--- src/rtl/microondas_pkg.sv ---
// ---------------------------------------------------------------------------
// microondas_pkg
//
// Shared definitions for the microwave front-end controller.
//   - Keypad codes that carry a command (digits are 0x0..0x9, the rest of
//     the code space above CLEAR is consumed without effect).
//   - The loader state encoding. ST_QLOAD is only reachable when the
//     quick-start feature is compiled into timer_loader.
//   - The digits that quick start loads into the timer (0:30).
// ---------------------------------------------------------------------------
package microondas_pkg;

    localparam logic [3:0] KEY_START = 4'hA;
    localparam logic [3:0] KEY_STOP  = 4'hB;
    localparam logic [3:0] KEY_CLEAR = 4'hC;

    // Highest digit code and highest legal seconds-tens digit.
    localparam logic [3:0] MAX_DIGIT    = 4'd9;
    localparam logic [3:0] MAX_SEC_TENS = 4'd5;

    // Quick start loads minutes, seconds-tens, seconds-units in this order.
    localparam logic [3:0] QS_DIGIT_MIN   = 4'd0;
    localparam logic [3:0] QS_DIGIT_TENS  = 4'd3;
    localparam logic [3:0] QS_DIGIT_UNITS = 4'd0;

    typedef enum logic [2:0] {
        ST_IDLE,
        ST_ENTRY,
        ST_RUN,
        ST_PAUSE,
        ST_DONE,
        ST_QLOAD
    } loader_state_t;

    // A key code is a digit when it falls in 0..9.
    function automatic logic is_digit(input logic [3:0] code);
        return code <= MAX_DIGIT;
    endfunction

endpackage

--- src/rtl/tick_prescaler.sv ---
// ---------------------------------------------------------------------------
// tick_prescaler
//
// Divides clk down to a one-cycle tick every TICK_DIV counted cycles.
// The counter only advances while run is high, so dropping run freezes it
// at its current value and raising run again continues from there.
//
// Ports
//   clk        : clock, rising edge
//   clr        : asynchronous active-high reset
//   run        : advance the counter this cycle
//   sync_reset : restart the count from zero (wins over run)
//   tick       : registered one-cycle pulse when the count wraps
// ---------------------------------------------------------------------------
module tick_prescaler #(
    parameter int TICK_DIV = 50_000_000
) (
    input  logic clk,
    input  logic clr,
    input  logic run,
    input  logic sync_reset,
    output logic tick
);

    localparam int CNT_W = $clog2(TICK_DIV);
    localparam logic [CNT_W-1:0] LAST_COUNT = CNT_W'(TICK_DIV - 1);

    logic [CNT_W-1:0] count;

    // The count starts at zero on entry and takes TICK_DIV running edges to
    // wrap, so the first tick appears TICK_DIV cycles after a sync_reset.
    // The tick is registered here so the parent can drive it straight out.
    always_ff @(posedge clk or posedge clr) begin
        if (clr) begin
            count <= '0;
            tick  <= 1'b0;
        end else begin
            tick <= 1'b0;
            if (sync_reset) begin
                count <= '0;
            end else if (run) begin
                if (count == LAST_COUNT) begin
                    count <= '0;
                    tick  <= 1'b1;
                end else begin
                    count <= count + CNT_W'(1);
                end
            end
        end
    end

endmodule

--- src/rtl/timer_loader.sv ---
// ---------------------------------------------------------------------------
// timer_loader
//
// Keypad-side controller for the microwave BCD countdown timer. Takes key
// events over a valid/ready handshake, shifts digits into the timer through
// its data/loadn port, keeps a shadow of the three loaded digits, produces
// the count-down tick, and sequences start / pause / cancel / door interlock
// and completion.
//
// Optional feature: define TIMER_LOADER_QUICK_START_EN to make START in IDLE
// load 0:30 through the QLOAD state and start cooking. Without it, START in
// IDLE is consumed and ignored.
//
// Ports
//   clk         : clock, rising edge
//   clr         : asynchronous active-high reset
//   key_valid   : key event present
//   key_code    : 0..9 digit, A start, B stop, C clear, D..F ignored
//   key_ready   : a key is accepted this cycle when key_valid is also high
//   door_open   : door interlock level
//   timer_zero  : zero flag from the countdown timer
//   data        : digit presented on the timer load port
//   loadn       : active-low one-cycle load strobe
//   timer_clrn  : active-low one-cycle clear strobe
//   en          : one-cycle count-down tick
//   running     : high while cooking
//   done        : high once the countdown finished, until a key is pressed
//   error       : invalid time rejected; cleared by the next accepted key
//   digit_count : digits entered, saturating at 3
// ---------------------------------------------------------------------------
module timer_loader
    import microondas_pkg::*;
#(
    parameter int TICK_DIV = 50_000_000
) (
    input  logic       clk,
    input  logic       clr,
    input  logic       key_valid,
    input  logic [3:0] key_code,
    output logic       key_ready,
    input  logic       door_open,
    input  logic       timer_zero,
    output logic [3:0] data,
    output logic       loadn,
    output logic       timer_clrn,
    output logic       en,
    output logic       running,
    output logic       done,
    output logic       error,
    output logic [1:0] digit_count
);

    loader_state_t state;

    logic [3:0] shadow_min;
    logic [3:0] shadow_tens;
    logic [3:0] shadow_units;
    logic       door_q;

    logic key_fire;
    logic key_is_digit;
    logic door_rise;
    logic start_bad;
    logic start_blank;
    logic stay_run;
    logic pre_sync_reset;

`ifdef TIMER_LOADER_QUICK_START_EN
    // Which quick-start digit goes out next while in QLOAD.
    logic [1:0] qload_idx;
`endif

    // Decode of the current cycle's events. stay_run is what keeps the
    // prescaler advancing: it drops in the very cycle we decide to leave RUN,
    // so neither a pause nor completion can let one more tick slip out, and
    // a pause leaves the count frozen where it was.
    always_comb begin
        key_fire     = key_valid && key_ready;
        key_is_digit = is_digit(key_code);
        door_rise    = door_open && !door_q;
        start_bad    = shadow_tens > MAX_SEC_TENS;
        start_blank  = (shadow_min == 4'd0) && (shadow_tens == 4'd0) &&
                       (shadow_units == 4'd0);
        stay_run     = (state == ST_RUN) && !timer_zero && !door_rise &&
                       !(key_fire && (key_code == KEY_STOP));

        pre_sync_reset = (state == ST_ENTRY) && key_fire &&
                         (key_code == KEY_START) && !start_bad && !start_blank;
`ifdef TIMER_LOADER_QUICK_START_EN
        if ((state == ST_QLOAD) && (qload_idx == 2'd2)) begin
            pre_sync_reset = 1'b1;
        end
`endif
    end

    tick_prescaler #(
        .TICK_DIV   (TICK_DIV)
    ) u_prescaler (
        .clk        (clk),
        .clr        (clr),
        .run        (stay_run),
        .sync_reset (pre_sync_reset),
        .tick       (en)
    );

    // Main controller. Every output is a register. The strobes and key_ready
    // default back to their idle levels each cycle, so any strobe is exactly
    // one cycle wide and key_ready is low only while a strobe is on the wire
    // (and throughout QLOAD). Any accepted key clears a pending error; a
    // rejected START sets it again later in the same cycle.
    always_ff @(posedge clk or posedge clr) begin
        if (clr) begin
            state        <= ST_IDLE;
            shadow_min   <= 4'd0;
            shadow_tens  <= 4'd0;
            shadow_units <= 4'd0;
            door_q       <= 1'b0;
            data         <= 4'd0;
            loadn        <= 1'b1;
            timer_clrn   <= 1'b1;
            key_ready    <= 1'b1;
            running      <= 1'b0;
            done         <= 1'b0;
            error        <= 1'b0;
            digit_count  <= 2'd0;
`ifdef TIMER_LOADER_QUICK_START_EN
            qload_idx    <= 2'd0;
`endif
        end else begin
            door_q     <= door_open;
            loadn      <= 1'b1;
            timer_clrn <= 1'b1;
            key_ready  <= 1'b1;

            if (key_fire) begin
                error <= 1'b0;
            end

            case (state)
                ST_IDLE, ST_ENTRY: begin
                    if (key_fire) begin
                        if (key_is_digit) begin
                            data         <= key_code;
                            loadn        <= 1'b0;
                            key_ready    <= 1'b0;
                            shadow_min   <= shadow_tens;
                            shadow_tens  <= shadow_units;
                            shadow_units <= key_code;
                            digit_count  <= (digit_count == 2'd3) ? 2'd3 : digit_count + 2'd1;
                            state        <= ST_ENTRY;
                        end else if ((key_code == KEY_CLEAR) ||
                                     ((key_code == KEY_STOP) && (state == ST_ENTRY))) begin
                            timer_clrn   <= 1'b0;
                            key_ready    <= 1'b0;
                            shadow_min   <= 4'd0;
                            shadow_tens  <= 4'd0;
                            shadow_units <= 4'd0;
                            digit_count  <= 2'd0;
                            state        <= ST_IDLE;
                        end else if (key_code == KEY_START) begin
                            if (state == ST_ENTRY) begin
                                if (start_bad) begin
                                    error <= 1'b1;
                                end else if (!start_blank) begin
                                    running <= 1'b1;
                                    state   <= ST_RUN;
                                end
                            end
`ifdef TIMER_LOADER_QUICK_START_EN
                            else begin
                                data         <= QS_DIGIT_MIN;
                                loadn        <= 1'b0;
                                key_ready    <= 1'b0;
                                shadow_min   <= shadow_tens;
                                shadow_tens  <= shadow_units;
                                shadow_units <= QS_DIGIT_MIN;
                                digit_count  <= (digit_count == 2'd3) ? 2'd3 : digit_count + 2'd1;
                                qload_idx    <= 2'd1;
                                state        <= ST_QLOAD;
                            end
`endif
                        end
                    end
                end

                ST_RUN: begin
                    if (timer_zero) begin
                        running <= 1'b0;
                        done    <= 1'b1;
                        state   <= ST_DONE;
                    end else if (door_rise || (key_fire && (key_code == KEY_STOP))) begin
                        running <= 1'b0;
                        state   <= ST_PAUSE;
                    end
                end

                ST_PAUSE: begin
                    if (key_fire) begin
                        if (key_code == KEY_START) begin
                            if (!door_open) begin
                                running <= 1'b1;
                                state   <= ST_RUN;
                            end
                        end else if ((key_code == KEY_STOP) || (key_code == KEY_CLEAR)) begin
                            timer_clrn   <= 1'b0;
                            key_ready    <= 1'b0;
                            shadow_min   <= 4'd0;
                            shadow_tens  <= 4'd0;
                            shadow_units <= 4'd0;
                            digit_count  <= 2'd0;
                            state        <= ST_IDLE;
                        end
                    end
                end

                ST_DONE: begin
                    if (key_fire) begin
                        timer_clrn   <= 1'b0;
                        key_ready    <= 1'b0;
                        done         <= 1'b0;
                        shadow_min   <= 4'd0;
                        shadow_tens  <= 4'd0;
                        shadow_units <= 4'd0;
                        digit_count  <= 2'd0;
                        state        <= ST_IDLE;
                    end
                end

`ifdef TIMER_LOADER_QUICK_START_EN
                // The remaining two quick-start digits go out on back-to-back
                // cycles; the last one coincides with entering RUN, and
                // key_ready stays low until that strobe has finished.
                ST_QLOAD: begin
                    key_ready    <= 1'b0;
                    loadn        <= 1'b0;
                    shadow_min   <= shadow_tens;
                    shadow_tens  <= shadow_units;
                    digit_count  <= (digit_count == 2'd3) ? 2'd3 : digit_count + 2'd1;
                    if (qload_idx == 2'd1) begin
                        data         <= QS_DIGIT_TENS;
                        shadow_units <= QS_DIGIT_TENS;
                        qload_idx    <= 2'd2;
                    end else begin
                        data         <= QS_DIGIT_UNITS;
                        shadow_units <= QS_DIGIT_UNITS;
                        qload_idx    <= 2'd0;
                        running      <= 1'b1;
                        state        <= ST_RUN;
                    end
                end
`endif

                default: begin
                    state <= ST_IDLE;
                end
            endcase
        end
    end

endmodule

--- config.mk ---
export PLATFORM = ihp-sg13g2
export DESIGN_NAME = timer_loader
export DESIGN_NICKNAME = d
export VERILOG_FILES = /design/src/rtl/microondas_pkg.sv /design/src/rtl/tick_prescaler.sv /design/src/rtl/timer_loader.sv
export SDC_FILE = /design/constraint.sdc
export NUM_CORES = 1
export LEC_CHECK = 0
export BUFFER_PORTS_ARGS = -buffer_cell sg13g2_buf_2
export CAP_MARGIN = 10
export CELL_PAD_IN_SITES_DETAIL_PLACEMENT = 0
export CELL_PAD_IN_SITES_GLOBAL_PLACEMENT = 1
export CORE_MARGIN = 20
export CORE_UTILIZATION = 53
export CTS_BUF_LIST = sg13g2_buf_2 sg13g2_buf_4 sg13g2_buf_8
export CTS_CLUSTER_DIAMETER = 50
export CTS_CLUSTER_SIZE = 4
export DETAILED_ROUTE_END_ITERATION = 10
export PLACE_DENSITY_LB_ADDON = 0.15
export RECOVER_POWER = 100
export REMOVE_ABC_BUFFERS = 1
export SYNTH_ARGS = -nofsm -noshare
export SYNTH_HDL_FRONTEND = slang
export SYNTH_SLANG_ARGS = --single-unit
--- constraint.sdc ---
create_clock -name clk -period 4.07 [get_ports clk]
set_clock_uncertainty 0.05 [all_clocks]
set_input_delay 0.2035 -clock clk [delete_from_list [all_inputs] [get_ports clk]]
set_output_delay 0.2035 -clock clk [all_outputs]
set_load 0.1 [all_outputs]
After elaboration in Yosys (flattened, before gate mapping)
Cells that the tools add are included.
{"block": "totals", "register_bits": 55, "input_bits": 9}
{"block": "op_classes", "add_sub_neg": 2, "order_cmp": 2, "eq_ne": 31, "n_mux": 82, "n_reduce_logical": 36}
{"op": "two-way mux 26 bit", "count": 3}
{"op": "two-way mux 4 bit", "count": 11}
{"op": "two-way mux 3 bit", "count": 14}
{"op": "two-way mux 1 bit", "count": 37}
{"op": "one-hot mux 4 bit (3 select lines)", "count": 3}
{"op": "inequality test 2 bit, second input constant", "count": 14}
{"op": "adder 26 x 1 -> 26 bit, second input constant", "count": 1}
{"op": "== test 26 bit, second input constant", "count": 1}
{"op": "two-way mux 2 bit", "count": 8}
{"op": "inequality test 4 bit, second input constant", "count": 4}
{"op": "logical AND 1 bit", "count": 13}
{"op": "== test 4 bit, second input constant", "count": 3}
{"op": "zero test 4 bit", "count": 3}
{"op": "one-hot mux 3 bit (4 select lines)", "count": 1}
{"op": "AND reduction 12 bit", "count": 1}
{"op": "AND reduction 10 bit", "count": 1}
{"op": "inequality test 3 bit, second input constant", "count": 3}
{"op": "one-hot mux 1 bit (3 select lines)", "count": 3}
{"op": "AND reduction 7 bit", "count": 1}
{"op": "== test 3 x 2 -> 1 bit, second input constant", "count": 2}
{"op": "zero test 1 bit", "count": 6}
{"op": "one-hot mux 2 bit (3 select lines)", "count": 1}
{"op": "AND reduction 3 bit", "count": 2}
{"op": "nonzero test 3 bit", "count": 2}
{"op": "other kinds (12)", "count": 15}

Logic depth before layout (Yosys ltp)
Gate-level depths: netlist of the first run.
{"block": "depth", "depth_word": 11, "mapped_depth": 9, "mapped_depth_nobuf": 6}

By module
A second synthesis of the first run with hierarchy kept.
{"block": "unflattened", "hier_cells": 316, "area_unflattened_um2": 5417.5}
{"module": "timer_loader", "instances": 1, "cells_per_inst": 161, "area_each_um2": 2812.1, "seq_area_each_um2": 1371.7}
{"module": "tick_prescaler", "instances": 1, "cells_per_inst": 155, "area_each_um2": 2605.3, "seq_area_each_um2": 1322.7}

Least setup slack after synthesis of the first run
Ideal clock, no wire load.
{"block": "synth_timing", "path_type": "input-to-reg", "startpoint": "in key_code[2]", "endpoint": "reg u_prescaler.count[20]", "setup_time_ns": 0.124, "arrival_time_ns": 1.114, "required_ns": 3.896, "setup_slack_ns": 2.782, "cell_stages": 9, "cell_sequence": "buf_8 -> nand2b_2 -> nor3_2 -> and4_1 -> buf_8 -> nor2_2 -> buf_8 -> or3_1 -> a21oi_1"}
{"block": "synth_via", "elab_chain_len": 5}
{"element": "from (decl)", "line_no": "timer_loader.sv:39", "rtl": "input logic [3:0] key_code,"}
{"element": "== test 4 bit, on equally long branches", "line_no": "timer_loader.sv:88, timer_loader.sv:85"}
{"element": "logical AND 1 bit, on equally long branches", "line_no": "timer_loader.sv:87, timer_loader.sv:85"}
{"element": "logical AND 1 bit / zero test 1 bit (equally long branches)", "line_no": "timer_loader.sv:88, timer_loader.sv:85"}
{"element": "logical AND 1 bit, on equally long branches", "line_no": "timer_loader.sv:88, timer_loader.sv:84"}
{"element": "two-way mux 26 bit / nonzero test 2 bit (equally long branches)"}
{"element": "to (signal assigned)", "line_no": "tick_prescaler.sv:46", "rtl": "count <= count + CNT_W'(1);"}
{"element": "to (decl)", "line_no": "tick_prescaler.sv:28", "rtl": "logic [CNT_W-1:0] count;"}
Parallel ways exist; a longest one is shown, timed or not.
A chain may end at the register's enable or synchronous reset.

Worst setup path after layout of the first run
{"block": "layout_timing", "startpoint": "reg state[0]", "endpoint": "reg shadow_min[1]"}
{"block": "layout_via", "elab_chain_len": 5}
{"element": "from (decl)", "line_no": "timer_loader.sv:53", "rtl": "loader_state_t state;"}
{"element": "from (signal assigned)", "line_no": "timer_loader.sv:113", "rtl": "state <= ST_IDLE;"}
{"element": "from (signal assigned)", "line_no": "timer_loader.sv:150", "rtl": "state <= ST_ENTRY;"}
{"element": "from (signal assigned)", "line_no": "timer_loader.sv:159", "rtl": "state <= ST_IDLE;"}
{"element": "== test 3 x 1 -> 1 bit", "line_no": "timer_loader.sv:139, timer_loader.sv:152"}
{"element": "logical AND 1 bit", "line_no": "timer_loader.sv:152", "rtl": "((key_code == KEY_STOP) && (state == ST_ENTRY))) begin"}
{"element": "logical OR 1 bit", "line_no": "timer_loader.sv:151", "rtl": "end else if ((key_code == KEY_CLEAR) ||"}
{"element": "inequality test 3 bit (no source line)"}
{"element": "AND reduction 7 bit (no source line)"}
{"element": "to (signal assigned)", "line_no": "timer_loader.sv:146", "rtl": "shadow_min <= shadow_tens;"}
{"element": "to (decl)", "line_no": "timer_loader.sv:55", "rtl": "logic [3:0] shadow_min;"}
Parallel ways exist; a longest one is shown, timed or not.

==> flow_metrics.py, run 1 <==
metrics = {
    "status": {
        "status": "complete, no violations",
    },
    "power": {
        "combinationalPowerShare": 0.265,
        "p_sw_mw": 0.4693,
        "swShare": 0.3015,
        "power.internal_mw": 1.087,
        "pwr-share-seq": 0.611,
        "p_leak_nw": 258.9,
        "ir_drop_mv": 1.866,
        "p_per_area_nw_per_um2": 279.0,
        "clockPowerShare": 0.124,
    },
    "timing": {
        "timing.fmax_mhz": 563.4,
        "setup_viol": 0,
        "worst_pin_slew_ns": 0.4398,
        "layout_min_cycle_time_ns": 1.775,
        "slew_violations": 0,
        "final_hold_viol_count": 0,
        "fin_setup_tns_ns": 0,
        "rsz0062_at_grt": "no",
        "drv_fanout": 0,
        "maxSlewHeadroom": 0.8246,
        "finalCritPeriodShare": 0.4361,
        "hold_slack_ns": 0.06388,
    },
    "clocking": {
        "clk_path_buf_depth": 2,
        "htree_levels": 3,
        "numCtsBuffers": 9,
        "postCtsResizedCells": 0,
        "clock-root-buffer": "buf_4",
        "postCtsSetupBuffers": 0,
        "tritoncts": "done",
        "clock_sinks": 55,
        "clk_latency_ns": 0.23,
        "hold_buffers": 0,
        "path_clk_slew_ns": 0.05,
    },
    "routing": {
        "num_vias": 2329,
        "metal2Wirelength_mm": 4.476,
        "drt_first_pass_iters": 4,
        "drtAntennaViolNets": 0,
        "drt-initial-drc-count": 129,
        "drt-vias-per-instance": 6.295,
        "wl_per_cell_um": 22.59,
        "routed_wl_mm": 8.360,
        "wl_metal4_um": 105,
        "drc": 0,
        "dr_wl_metal3_mm": 3.778,
    },
    "global_route": {
        "grt_max_degree": 9,
        "antenna_found_initial": 0,
        "gr-total-overflow": 0,
        "grt_pass1_vias": 2402,
        "grt_pass1_wl_mm": 13.79,
        "track_usage": 0.05986,
    },
    "cells_and_area": {
        "regArea_sq_um": 2694,
        "layoutNonFillerInstCount": 370,
        "fill_cells": 524,
        "drive_gt1_frac": 0.04595,
        "multi_input_area_sq_um": 2272,
        "stdcell_area_sq_um": 5579,
        "n_antenna_cell": 0,
        "area_growth_pct": 4.485,
        "nets": 380,
    },
    "placement": {
        "place_area_sq_um": 5483,
        "portBuffers": 21,
        "dpl.hpwl_mm": 6.323,
        "dp_cells": 360,
        "routabilityCongestion": 0.5097,
    },
    "worst_setup_path": {
        "worstRegToRegCells": 10,
        "crit_type": "flip-flop to flip-flop",
        "critPathMaxFanout": 8,
        "crit_arrival_ns": 1.83,
        "r2r-end": "shadow_min[1]",
        "reg2reg_slack_ns": 2.29,
        "required_ns": 4.12,
        "critPathCaptureType": "flip-flop",
        "crit_path_start_kind": "flip-flop",
        "timing.rr.start": "state[0]",
        "startpoint": "state[0]",
    },
    "die": {
        "io_pins": 22,
        "row_count": 25,
        "n_tap_cell": 0,
        "die_x_um": 140.4,
        "die-height_um": 140.4,
        "die_area_sq_um": 19710,
        "floorplan.initialDensity": 0.5660,
        "core_sq_um": 9435,
    },
    "synth": {
        "yosysMostFrequentCell": "dfrbpq_1",
        "synth.top_cell.area_share": 0.5046,
        "syn_area_per_cell_sq_um": 15.94,
        "synth_ff_type": "dfrbpq_1",
        "ys_seq_area_frac": 0.5046,
        "yosysTopAreaCell": "dfrbpq_1",
        "synthTopCellsByArea": "dfrbpq_1 (50%), o21ai_1 (5.9%), nand3_1 (4.4%)",
        "ys_warn_count": 1,
        "netlist_area_sq_um": 5340,
        "synth_cells": 335,
        "yosys.cell_types.count": 30,
        "ys_seq_elements": 55,
        "ys_top_cells_by_count": "dfrbpq_1 (55), o21ai_1 (35), nor2_1 (32), inv_1 (28), nand3_1 (26)",
    },
    "worst_hold_path": {
        "whs_path_depth": 1,
        "hold_end": "door_q",
        "holdCritStartpoint": "door_open",
        "hold_path.class": "input pin to flip-flop",
    },
    "run": {
        "cap_violations": 0,
    },
}
## metrics by stage
| step | worst slack [ns] | power (mW) | utilization |
|---|---|---|---|
| after global placement | 2.306 | 1.385 | 0.5812 |
| after floorplan | 2.610 | 1.277 | - |
| after global routing | 2.107 | 1.628 | 0.5913 |
| after detailed placement | 2.245 | 1.388 | 0.5812 |
| after CTS | 2.298 | 1.581 | 0.5956 |
| final | 2.295 | 1.557 | 0.5913 |
## sequential cells by signal, indices dropped and copies added (netlist names)
register,count
digit_count,2
shadow_units,4
running,1
door_q,1
loadn,1
u_prescaler.tick,1
u_prescaler.count,26
data,4
shadow_tens,4
shadow_min,4
state,3
timer_clrn,1
error,1
key_ready,1
done,1
## cells in the final DEF (no fill, tap or decap), types with 3 or more instances in the layout
| cell | count |
|---|---|
| dfrbpq_1 | 55 |
| buf_1 | 36 |
| o21ai_1 | 35 |
| nor2_1 | 34 |
| inv_1 | 29 |
| nand3_1 | 26 |
| nor3_1 | 17 |
| a21oi_1 | 16 |
| nand2_1 | 16 |
| and2_1 | 12 |
| xor2_1 | 12 |
| nand4_1 | 11 |
| buf_4 | 9 |
| nor4_1 | 8 |
| nand2b_1 | 7 |
| a22oi_1 | 7 |
| buf_2 | 7 |
| nor2b_1 | 6 |
| xnor2_1 | 6 |
| and4_1 | 5 |
| and3_1 | 5 |
| or3_1 | 3 |
## final cells by class
class / count / share of cell area
clock buffers: 9 / 0.02341
inverters: 28 / 0.02732
flip-flops and latches: 55 / 0.4829
multi-input cells: 234 / 0.4072
clock inverters: 1 / 0.0009756
repair buffers: 43 / 0.05821
## per-layer routing
metal   global-route usage  part of all wire
Metal5                   0                 0
Metal4                   0             0.013
Metal3             0.09539              0.45
Metal2              0.1507              0.54
## cell families after synthesis
| logic type | synth area share |
|---|---|
| and+or+nand+nor | 0.2661 |
| AOI/OAI and AO/OA | 0.1063 |
| DFF | 0.5046 |
| buffers and inverters | 0.06728 |
| xor gates and xnor gates | 0.04893 |
| muxes | 0.006796 |
## worst max-delay path by stage
stage                       endpoint  slack (ns)  depth (start not counted)
5_1_grt         u_prescaler.count[7]        2.11                          7
2_1_floorplan  u_prescaler.count[23]        2.61                          4
3_3_place_gp           shadow_min[0]        2.31                         11
4_1_cts                shadow_min[0]        2.30                         10
6_report               shadow_min[1]        2.29                         10
3_5_place_dp           shadow_min[0]        2.24                         11
## power groups by stage
stage          clock [mW]  combinational (mW)  sequential (mW)
4_1_cts             0.201               0.428            0.952
6_report            0.193               0.412            0.952
3_3_place_gp            0               0.424            0.961
5_1_grt             0.217               0.449            0.962
2_1_floorplan           0               0.206             1.07
3_5_place_dp            0               0.425            0.963
## worst max-delay path, cell delays in order, from the launching register on
cell      delay, ns
dfrbpq_1       0.19
buf_1          0.15
and2_1         0.14
o21ai_1        0.09
a22oi_1        0.12
and3_1         0.22
buf_1          0.17
buf_1          0.17
buf_1          0.18
nand3_1        0.11
o21ai_1        0.05
Power figures use the tool's default switching activity.
==> run 2, diff against run 1 <==
--- a/config.mk
+++ b/config.mk
@@ -5,12 +5,13 @@
 export SDC_FILE = /design/constraint.sdc
 export NUM_CORES = 1
 export LEC_CHECK = 0
+export ABC_AREA = 1
 export BUFFER_PORTS_ARGS = -buffer_cell sg13g2_buf_2
 export CAP_MARGIN = 10
 export CELL_PAD_IN_SITES_DETAIL_PLACEMENT = 0
 export CELL_PAD_IN_SITES_GLOBAL_PLACEMENT = 1
 export CORE_MARGIN = 20
-export CORE_UTILIZATION = 53
+export CORE_UTILIZATION = 43
 export CTS_BUF_LIST = sg13g2_buf_2 sg13g2_buf_4 sg13g2_buf_8
 export CTS_CLUSTER_DIAMETER = 50
 export CTS_CLUSTER_SIZE = 4
==> constraint.sdc (replaced) <==
create_clock -name clk -period 1.6 [get_ports clk]
set_clock_uncertainty 0.05 [all_clocks]
set_input_delay 0.08 -clock clk [delete_from_list [all_inputs] [get_ports clk]]
set_output_delay 0.08 -clock clk [all_outputs]
set_load 0.1 [all_outputs]
==> run 2 against run 1 <==
Count of clock-buffer cells in the layout is the same; clock power rose to 2.6 times the previous value; combinational power grew to 3.4 times the previous value; critical path depth up 2; utilization fell by 9.8 points; largest cell class unchanged; register-to-register slack got worse by 2.1 ns.
==> flow_metrics.py, run 2 <==
metrics = {
    "status": {
        "status": "complete, no violations",
    },
    "worst_setup_path": {
        "critPathMaxFanout": 5,
        "crit_type": "input pin to flip-flop",
        "required_ns": 1.66,
        "crit_path_start_kind": "input pin",
        "crit_arrival_ns": 1.55,
        "critPathCaptureType": "flip-flop",
    },
    "timing": {
        "drv_fanout": 0,
        "rsz0062_at_grt": "yes",
        "hold_slack_ns": 0.02780,
        "setup_viol": 0,
        "worst_pin_slew_ns": 0.4277,
        "fin_setup_tns_ns": 0,
        "final_hold_viol_count": 0,
        "fin_ws_ns": 0.1108,
        "slew_violations": 0,
        "layout_min_cycle_time_ns": 1.489,
        "maxSlewHeadroom": 0.8294,
        "timing.fmax_mhz": 671.5,
        "finalCritPeriodShare": 0.9307,
    },
    "run": {
        "cap_violations": 0,
    },
    "global_route": {
        "grt_pass1_wl_mm": 14.71,
        "grt_max_degree": 9,
        "antenna_found_initial": 0,
        "grt_pass1_vias": 2589,
        "track_usage": 0.05766,
        "gr-total-overflow": 0,
    },
    "synth": {
        "synth_xor_area_frac": 0.002793,
        "synth_ff_type": "dfrbpq_1",
        "syn_area_per_cell_sq_um": 14.64,
        "synth_cells": 355,
        "synth_mux_area_frac": 0,
        "synth_comb_area_leader": "simple AND/OR/NAND/NOR gates",
        "ys_warn_count": 1,
        "ys_seq_elements": 55,
        "synth.top_cell.area_share": 0.5185,
        "synth_compound_area_frac": 0.1110,
        "synthTopCellsByArea": "dfrbpq_1 (52%), nand2_1 (7.7%), a21oi_1 (5.9%)",
        "netlist_area_sq_um": 5196,
        "ys_top_cells_by_count": "dfrbpq_1 (55), nand2_1 (55), inv_1 (54), nor2_1 (38), a21oi_1 (34)",
        "synth-simple-area-share": 0.2982,
        "ys_seq_area_frac": 0.5185,
        "yosysTopAreaCell": "dfrbpq_1",
        "yosys.cell_types.count": 27,
    },
    "placement": {
        "routabilityCongestion": 0.4959,
        "dpl.hpwl_mm": 6.856,
        "portBuffers": 21,
        "place_ws_ns": 0.1788,
        "place_area_sq_um": 5521,
    },
    "die": {
        "n_tap_cell": 0,
        "row_count": 28,
        "core_sq_um": 11580,
        "floorplan.initialDensity": 0.4486,
        "io_pins": 22,
        "die_x_um": 149.9,
        "die_area_sq_um": 22480,
        "die-height_um": 149.9,
    },
    "clocking": {
        "clock_sinks": 55,
        "tritoncts": "done",
        "clk_latency_ns": 0.24,
        "clk_path_buf_depth": 2,
        "clock-root-buffer": "buf_4",
        "path_clk_slew_ns": 0.05,
        "numCtsBuffers": 9,
        "htree_levels": 3,
    },
    "cells_and_area": {
        "n_antenna_cell": 0,
        "area_growth_pct": 9.951,
        "largest_register_ffs": 26,
        "mostFrequentLayoutCell": "nand2_1",
        "stdcell_area_sq_um": 5714,
        "nets": 422,
        "layout_common_cells": "nand2_1 (57), inv_1 (55), dfrbpq_1 (55)",
        "drive_gt1_frac": 0.09951,
        "largest-register": "u_prescaler.count",
    },
    "routing": {
        "drtAntennaViolNets": 0,
        "num_vias": 2407,
        "drt_first_pass_iters": 4,
        "drc": 0,
        "routed_wl_mm": 8.846,
        "drt-vias-per-instance": 5.842,
        "drt-initial-drc-count": 108,
        "wl_per_cell_um": 21.47,
    },
    "worst_hold_path": {
        "hold_path.class": "input pin to flip-flop",
    },
    "power": {
        "p_leak_nw": 383.3,
        "p_per_area_nw_per_um2": 789.2,
        "power_mw": 4.509,
        "ir_drop_mv": 6.543,
    },
}
run 2: worst paths after layout:
check / startpoint / to / slack, ns / depth (start not counted)
max in group asynchronous: clr / data[3] / 0.85 / 4
max reg2reg: u_prescaler.count[0] / u_prescaler.count[19] / 0.18 / 9
min: key_code[3] / shadow_units[3] / 0.03 / 3
max: key_code[1] / u_prescaler.count[18] / 0.11 / 12
min in group asynchronous: clr / door_q / 0.13 / 2
min reg2reg: done / done / 0.25 / 2
run 2: power by group:
part	total (mW)	internal, mW	switching [mW]
registers	2.61	2.43	0.175
logic	1.40	0.393	1.01
clock network	0.496	0.210	0.286
run 2: area by class of cell:
class / count / area, sq um
Fill cell: 726 / 5870
Inverter: 57 / 319.3
Sequential cell: 55 / 2694
Multi-Input combinational cell: 239 / 2126
Clock buffer: 9 / 130.6
Clock inverter: 1 / 5.443
Timing Repair Buffer: 51 / 437.3
run 2: what timing repair did:
| item | in CTS | in global routing |
|---|---|---|
| hold buffers | 5 | 0 |
| hold endpoints to repair | 8 | 0 |
| endpoints found under the setup margin | 0 | 10 |
| gates resized for setup | 0 | 1 |
| setup buffers | 0 | 2 |
run 2: logic make-up after synthesis:
family,after synthesis
compound gates,62
xor+xnor,1
flops,55
buf+inv,61
simple gates,176
run 2: per-stage QoR:
| stage | cells | util |
|---|---|---|
| floorplan | 351 | - |
| global placement | 395 | 0.4767 |
| detailed placement | 395 | 0.4767 |
| CTS | 410 | 0.4955 |
| global route | 412 | 0.4933 |
| finish | 412 | 0.4933 |
run 2: worst max-delay path, cell delays in order:
cell	delay (ns)
dlygate4sd3_1	0.35
buf_2	0.09
nand2_1	0.06
nor2_2	0.10
nand2_2	0.09
nor2_1	0.09
nand4_1	0.17
nand2_2	0.12
buf_2	0.13
nand2_1	0.07
o21ai_1	0.10
nor2b_1	0.10
run 2: per-layer routing:
| layer | share of wire | track usage | vias to the layer above | wire [um] |
|---|---|---|---|---|
| Metal1 | - | - | 1314 | - |
| Metal2 | 0.51 | 0.1369 | 1065 | 4512 |
| Metal3 | 0.48 | 0.09798 | 28 | 4217 |
| Metal4 | 0.013 | 0 | 0 | 115 |
| Metal5 | 0 | 0 | - | 0 |
==> run 3, diff against run 2 <==
--- a/config.mk
+++ b/config.mk
@@ -11,8 +11,8 @@
 export CELL_PAD_IN_SITES_DETAIL_PLACEMENT = 0
 export CELL_PAD_IN_SITES_GLOBAL_PLACEMENT = 1
 export CORE_MARGIN = 20
-export CORE_UTILIZATION = 43
-export CTS_BUF_LIST = sg13g2_buf_2 sg13g2_buf_4 sg13g2_buf_8
+export CORE_UTILIZATION = 42
+export CTS_BUF_LIST = sg13g2_buf_16
 export CTS_CLUSTER_DIAMETER = 50
 export CTS_CLUSTER_SIZE = 4
 export DETAILED_ROUTE_END_ITERATION = 10
==> run 3 against run 2 <==
Hold slack better by 0.035 ns; critical path type is now flip-flop to flip-flop; count of clock-buffer cells in the layout unchanged; register-to-register slack worse by 0.05 ns; sequential power is essentially flat; sequential share of layout area decreased by 1.8 points; critical endpoint is now u_prescaler.count[23].
==> flow_metrics.py, run 3 (synthesized netlist as in run 2, its figures left out) <==
metrics = {
    "cells_and_area": {
        "fill_cells": 706,
        "layoutNonFillerInstCount": 410,
        "stdcell_area_sq_um": 5937,
        "mostFrequentLayoutCell": "nand2_1",
        "drive_gt1_frac": 0.1000,
        "nets": 420,
        "area_growth_pct": 14.25,
        "largest-register": "u_prescaler.count",
        "n_antenna_cell": 0,
        "largest_register_ffs": 26,
        "layout_common_cells": "nand2_1 (56), inv_1 (55), dfrbpq_1 (55)",
    },
    "timing": {
        "setup_viol": 0,
        "timing.fmax_mhz": 678.2,
        "worst_pin_slew_ns": 0.4239,
        "finalCritPeriodShare": 0.9215,
        "rsz0062_at_grt": "no",
        "final_hold_viol_count": 0,
        "slew_violations": 0,
        "maxSlewHeadroom": 0.8310,
        "layout_min_cycle_time_ns": 1.474,
        "drv_fanout": 0,
        "fin_ws_ns": 0.1256,
    },
    "die": {
        "die-height_um": 151.2,
        "n_tap_cell": 0,
        "die_area_sq_um": 22870,
        "floorplan.initialDensity": 0.4428,
        "core_sq_um": 11740,
        "row_count": 28,
        "io_pins": 22,
        "die_x_um": 151.2,
    },
    "power": {
        "combinationalPowerShare": 0.272,
        "p_per_area_nw_per_um2": 885.3,
        "clockPowerShare": 0.229,
        "p_sw_mw": 1.586,
        "power.internal_mw": 3.670,
        "swShare": 0.3017,
        "ir_drop_mv": 14.64,
        "pwr-share-seq": 0.499,
        "p_leak_nw": 385.3,
    },
    "placement": {
        "dpl.hpwl_mm": 7.075,
        "place_area_sq_um": 5545,
        "routabilityCongestion": 0.4933,
        "dp_cells": 397,
        "portBuffers": 21,
        "place_ws_ns": 0.1050,
    },
    "worst_hold_path": {
        "whs_path_depth": 3,
        "hold_path.class": "input pin to flip-flop",
    },
    "worst_setup_path": {
        "crit_path_max_incr_delay_ns": 0.26,
        "required_ns": 1.59,
        "slowest_stage": "nor4_2",
        "crit_type": "flip-flop to flip-flop",
        "critPathCaptureType": "flip-flop",
        "crit_chain": "nand2_2 -> nor2_2 -> nand3_1 -> nor4_2 -> nand2_1 -> nor2_1 -> a21oi_1 -> nor2_1",
        "cpMostUsedCell": "nor2_1",
        "crit_path_start_kind": "flip-flop",
        "worstRegToRegCells": 8,
        "crit_arrival_ns": 1.47,
        "critPathMaxFanout": 5,
    },
    "routing": {
        "drt-initial-drc-count": 112,
        "routed_wl_mm": 8.911,
        "drt-vias-per-instance": 5.878,
        "drt_first_pass_iters": 4,
        "wl_per_cell_um": 21.73,
        "drtAntennaViolNets": 0,
        "num_vias": 2410,
        "drc": 0,
    },
    "clocking": {
        "numCtsBuffers": 9,
        "clock-root-buffer": "buf_16",
        "clock_sinks": 55,
        "clk_path_buf_depth": 2,
        "path_clk_slew_ns": 0.02,
        "clk_latency_ns": 0.16,
        "htree_levels": 3,
        "tritoncts": "done",
    },
    "global_route": {
        "track_usage": 0.05523,
        "grt_pass1_vias": 2522,
        "grt_max_degree": 9,
        "antenna_found_initial": 0,
        "gr-total-overflow": 0,
        "grt_pass1_wl_mm": 14.77,
    },
    "status": {
        "status": "complete, no violations",
    },
    "run": {
        "cap_violations": 0,
    },
}
## run 3: layer usage
metal / routed length [um] / track usage / vias up
Metal1: - / - / 1312
Metal2: 4576 / 0.1280 / 1080
Metal3: 4262 / 0.09628 / 18
Metal4: 73 / 0 / 0
Metal5: 0 / 0 / -
## run 3: final timing paths
kind	from	to	slack, ns
worst min register to register	done	done	0.24
worst max register to register	u_prescaler.count[0]	u_prescaler.count[23]	0.13
max in group asynchronous	clr	error	0.78
min in group asynchronous	clr	timer_clrn	0.20
worst max-delay path	u_prescaler.count[0]	u_prescaler.count[23]	0.13
worst min-delay path	timer_zero	state[2]	0.06
## run 3: power groups by stage
stage	Clock (mW)	Sequential, mW	Combinational, mW
floorplan	0	2.90	0.790
global placement	0	2.64	1.45
detailed placement	0	2.64	1.46
CTS	1.22	2.63	1.47
global route	1.27	2.66	1.59
finish	1.20	2.62	1.43
## run 3: timing repair
item | 4_1_cts | 5_1_grt
gates resized for setup | 0 | 1
hold endpoints to repair | 1 | 0
hold buffers | 1 | 0
setup buffers | 0 | 2
setup endpoints to repair | 0 | 17
## run 3: cell type report
cell class | instances | area [sq um] | share of cell area
sequential | 55 | 2694 | 0.4538
multi-input combinational | 239 | 2130 | 0.3588
clock buffer | 9 | 408.2 | 0.06877
timing repair buffer | 49 | 379.2 | 0.06388
inverter | 57 | 319.3 | 0.05379
clock inverter | 1 | 5.443 | 0.0009169
## run 3: through the flow
step / hold slack [ns] / util / total power [mW] / TNS (ns)
2_1_floorplan: 0.06223 / - / 3.690 / -4.293
3_5_place_dp: 0.1390 / 0.4725 / 4.104 / 0
3_3_place_gp: 0.1367 / 0.4725 / 4.088 / 0
6_report: 0.06300 / 0.5059 / 5.256 / 0
4_1_cts: 0.05571 / 0.5091 / 5.322 / 0
5_1_grt: 0.05907 / 0.5059 / 5.521 / 0
## run 3: worst max-delay path: cells and delay by family (launching register included)
family / cells / cell delay (ns)
AOI/OAI and AO/OA: 1 / 0.09
DFF: 1 / 0.22
and+or+nand+nor: 7 / 1.00
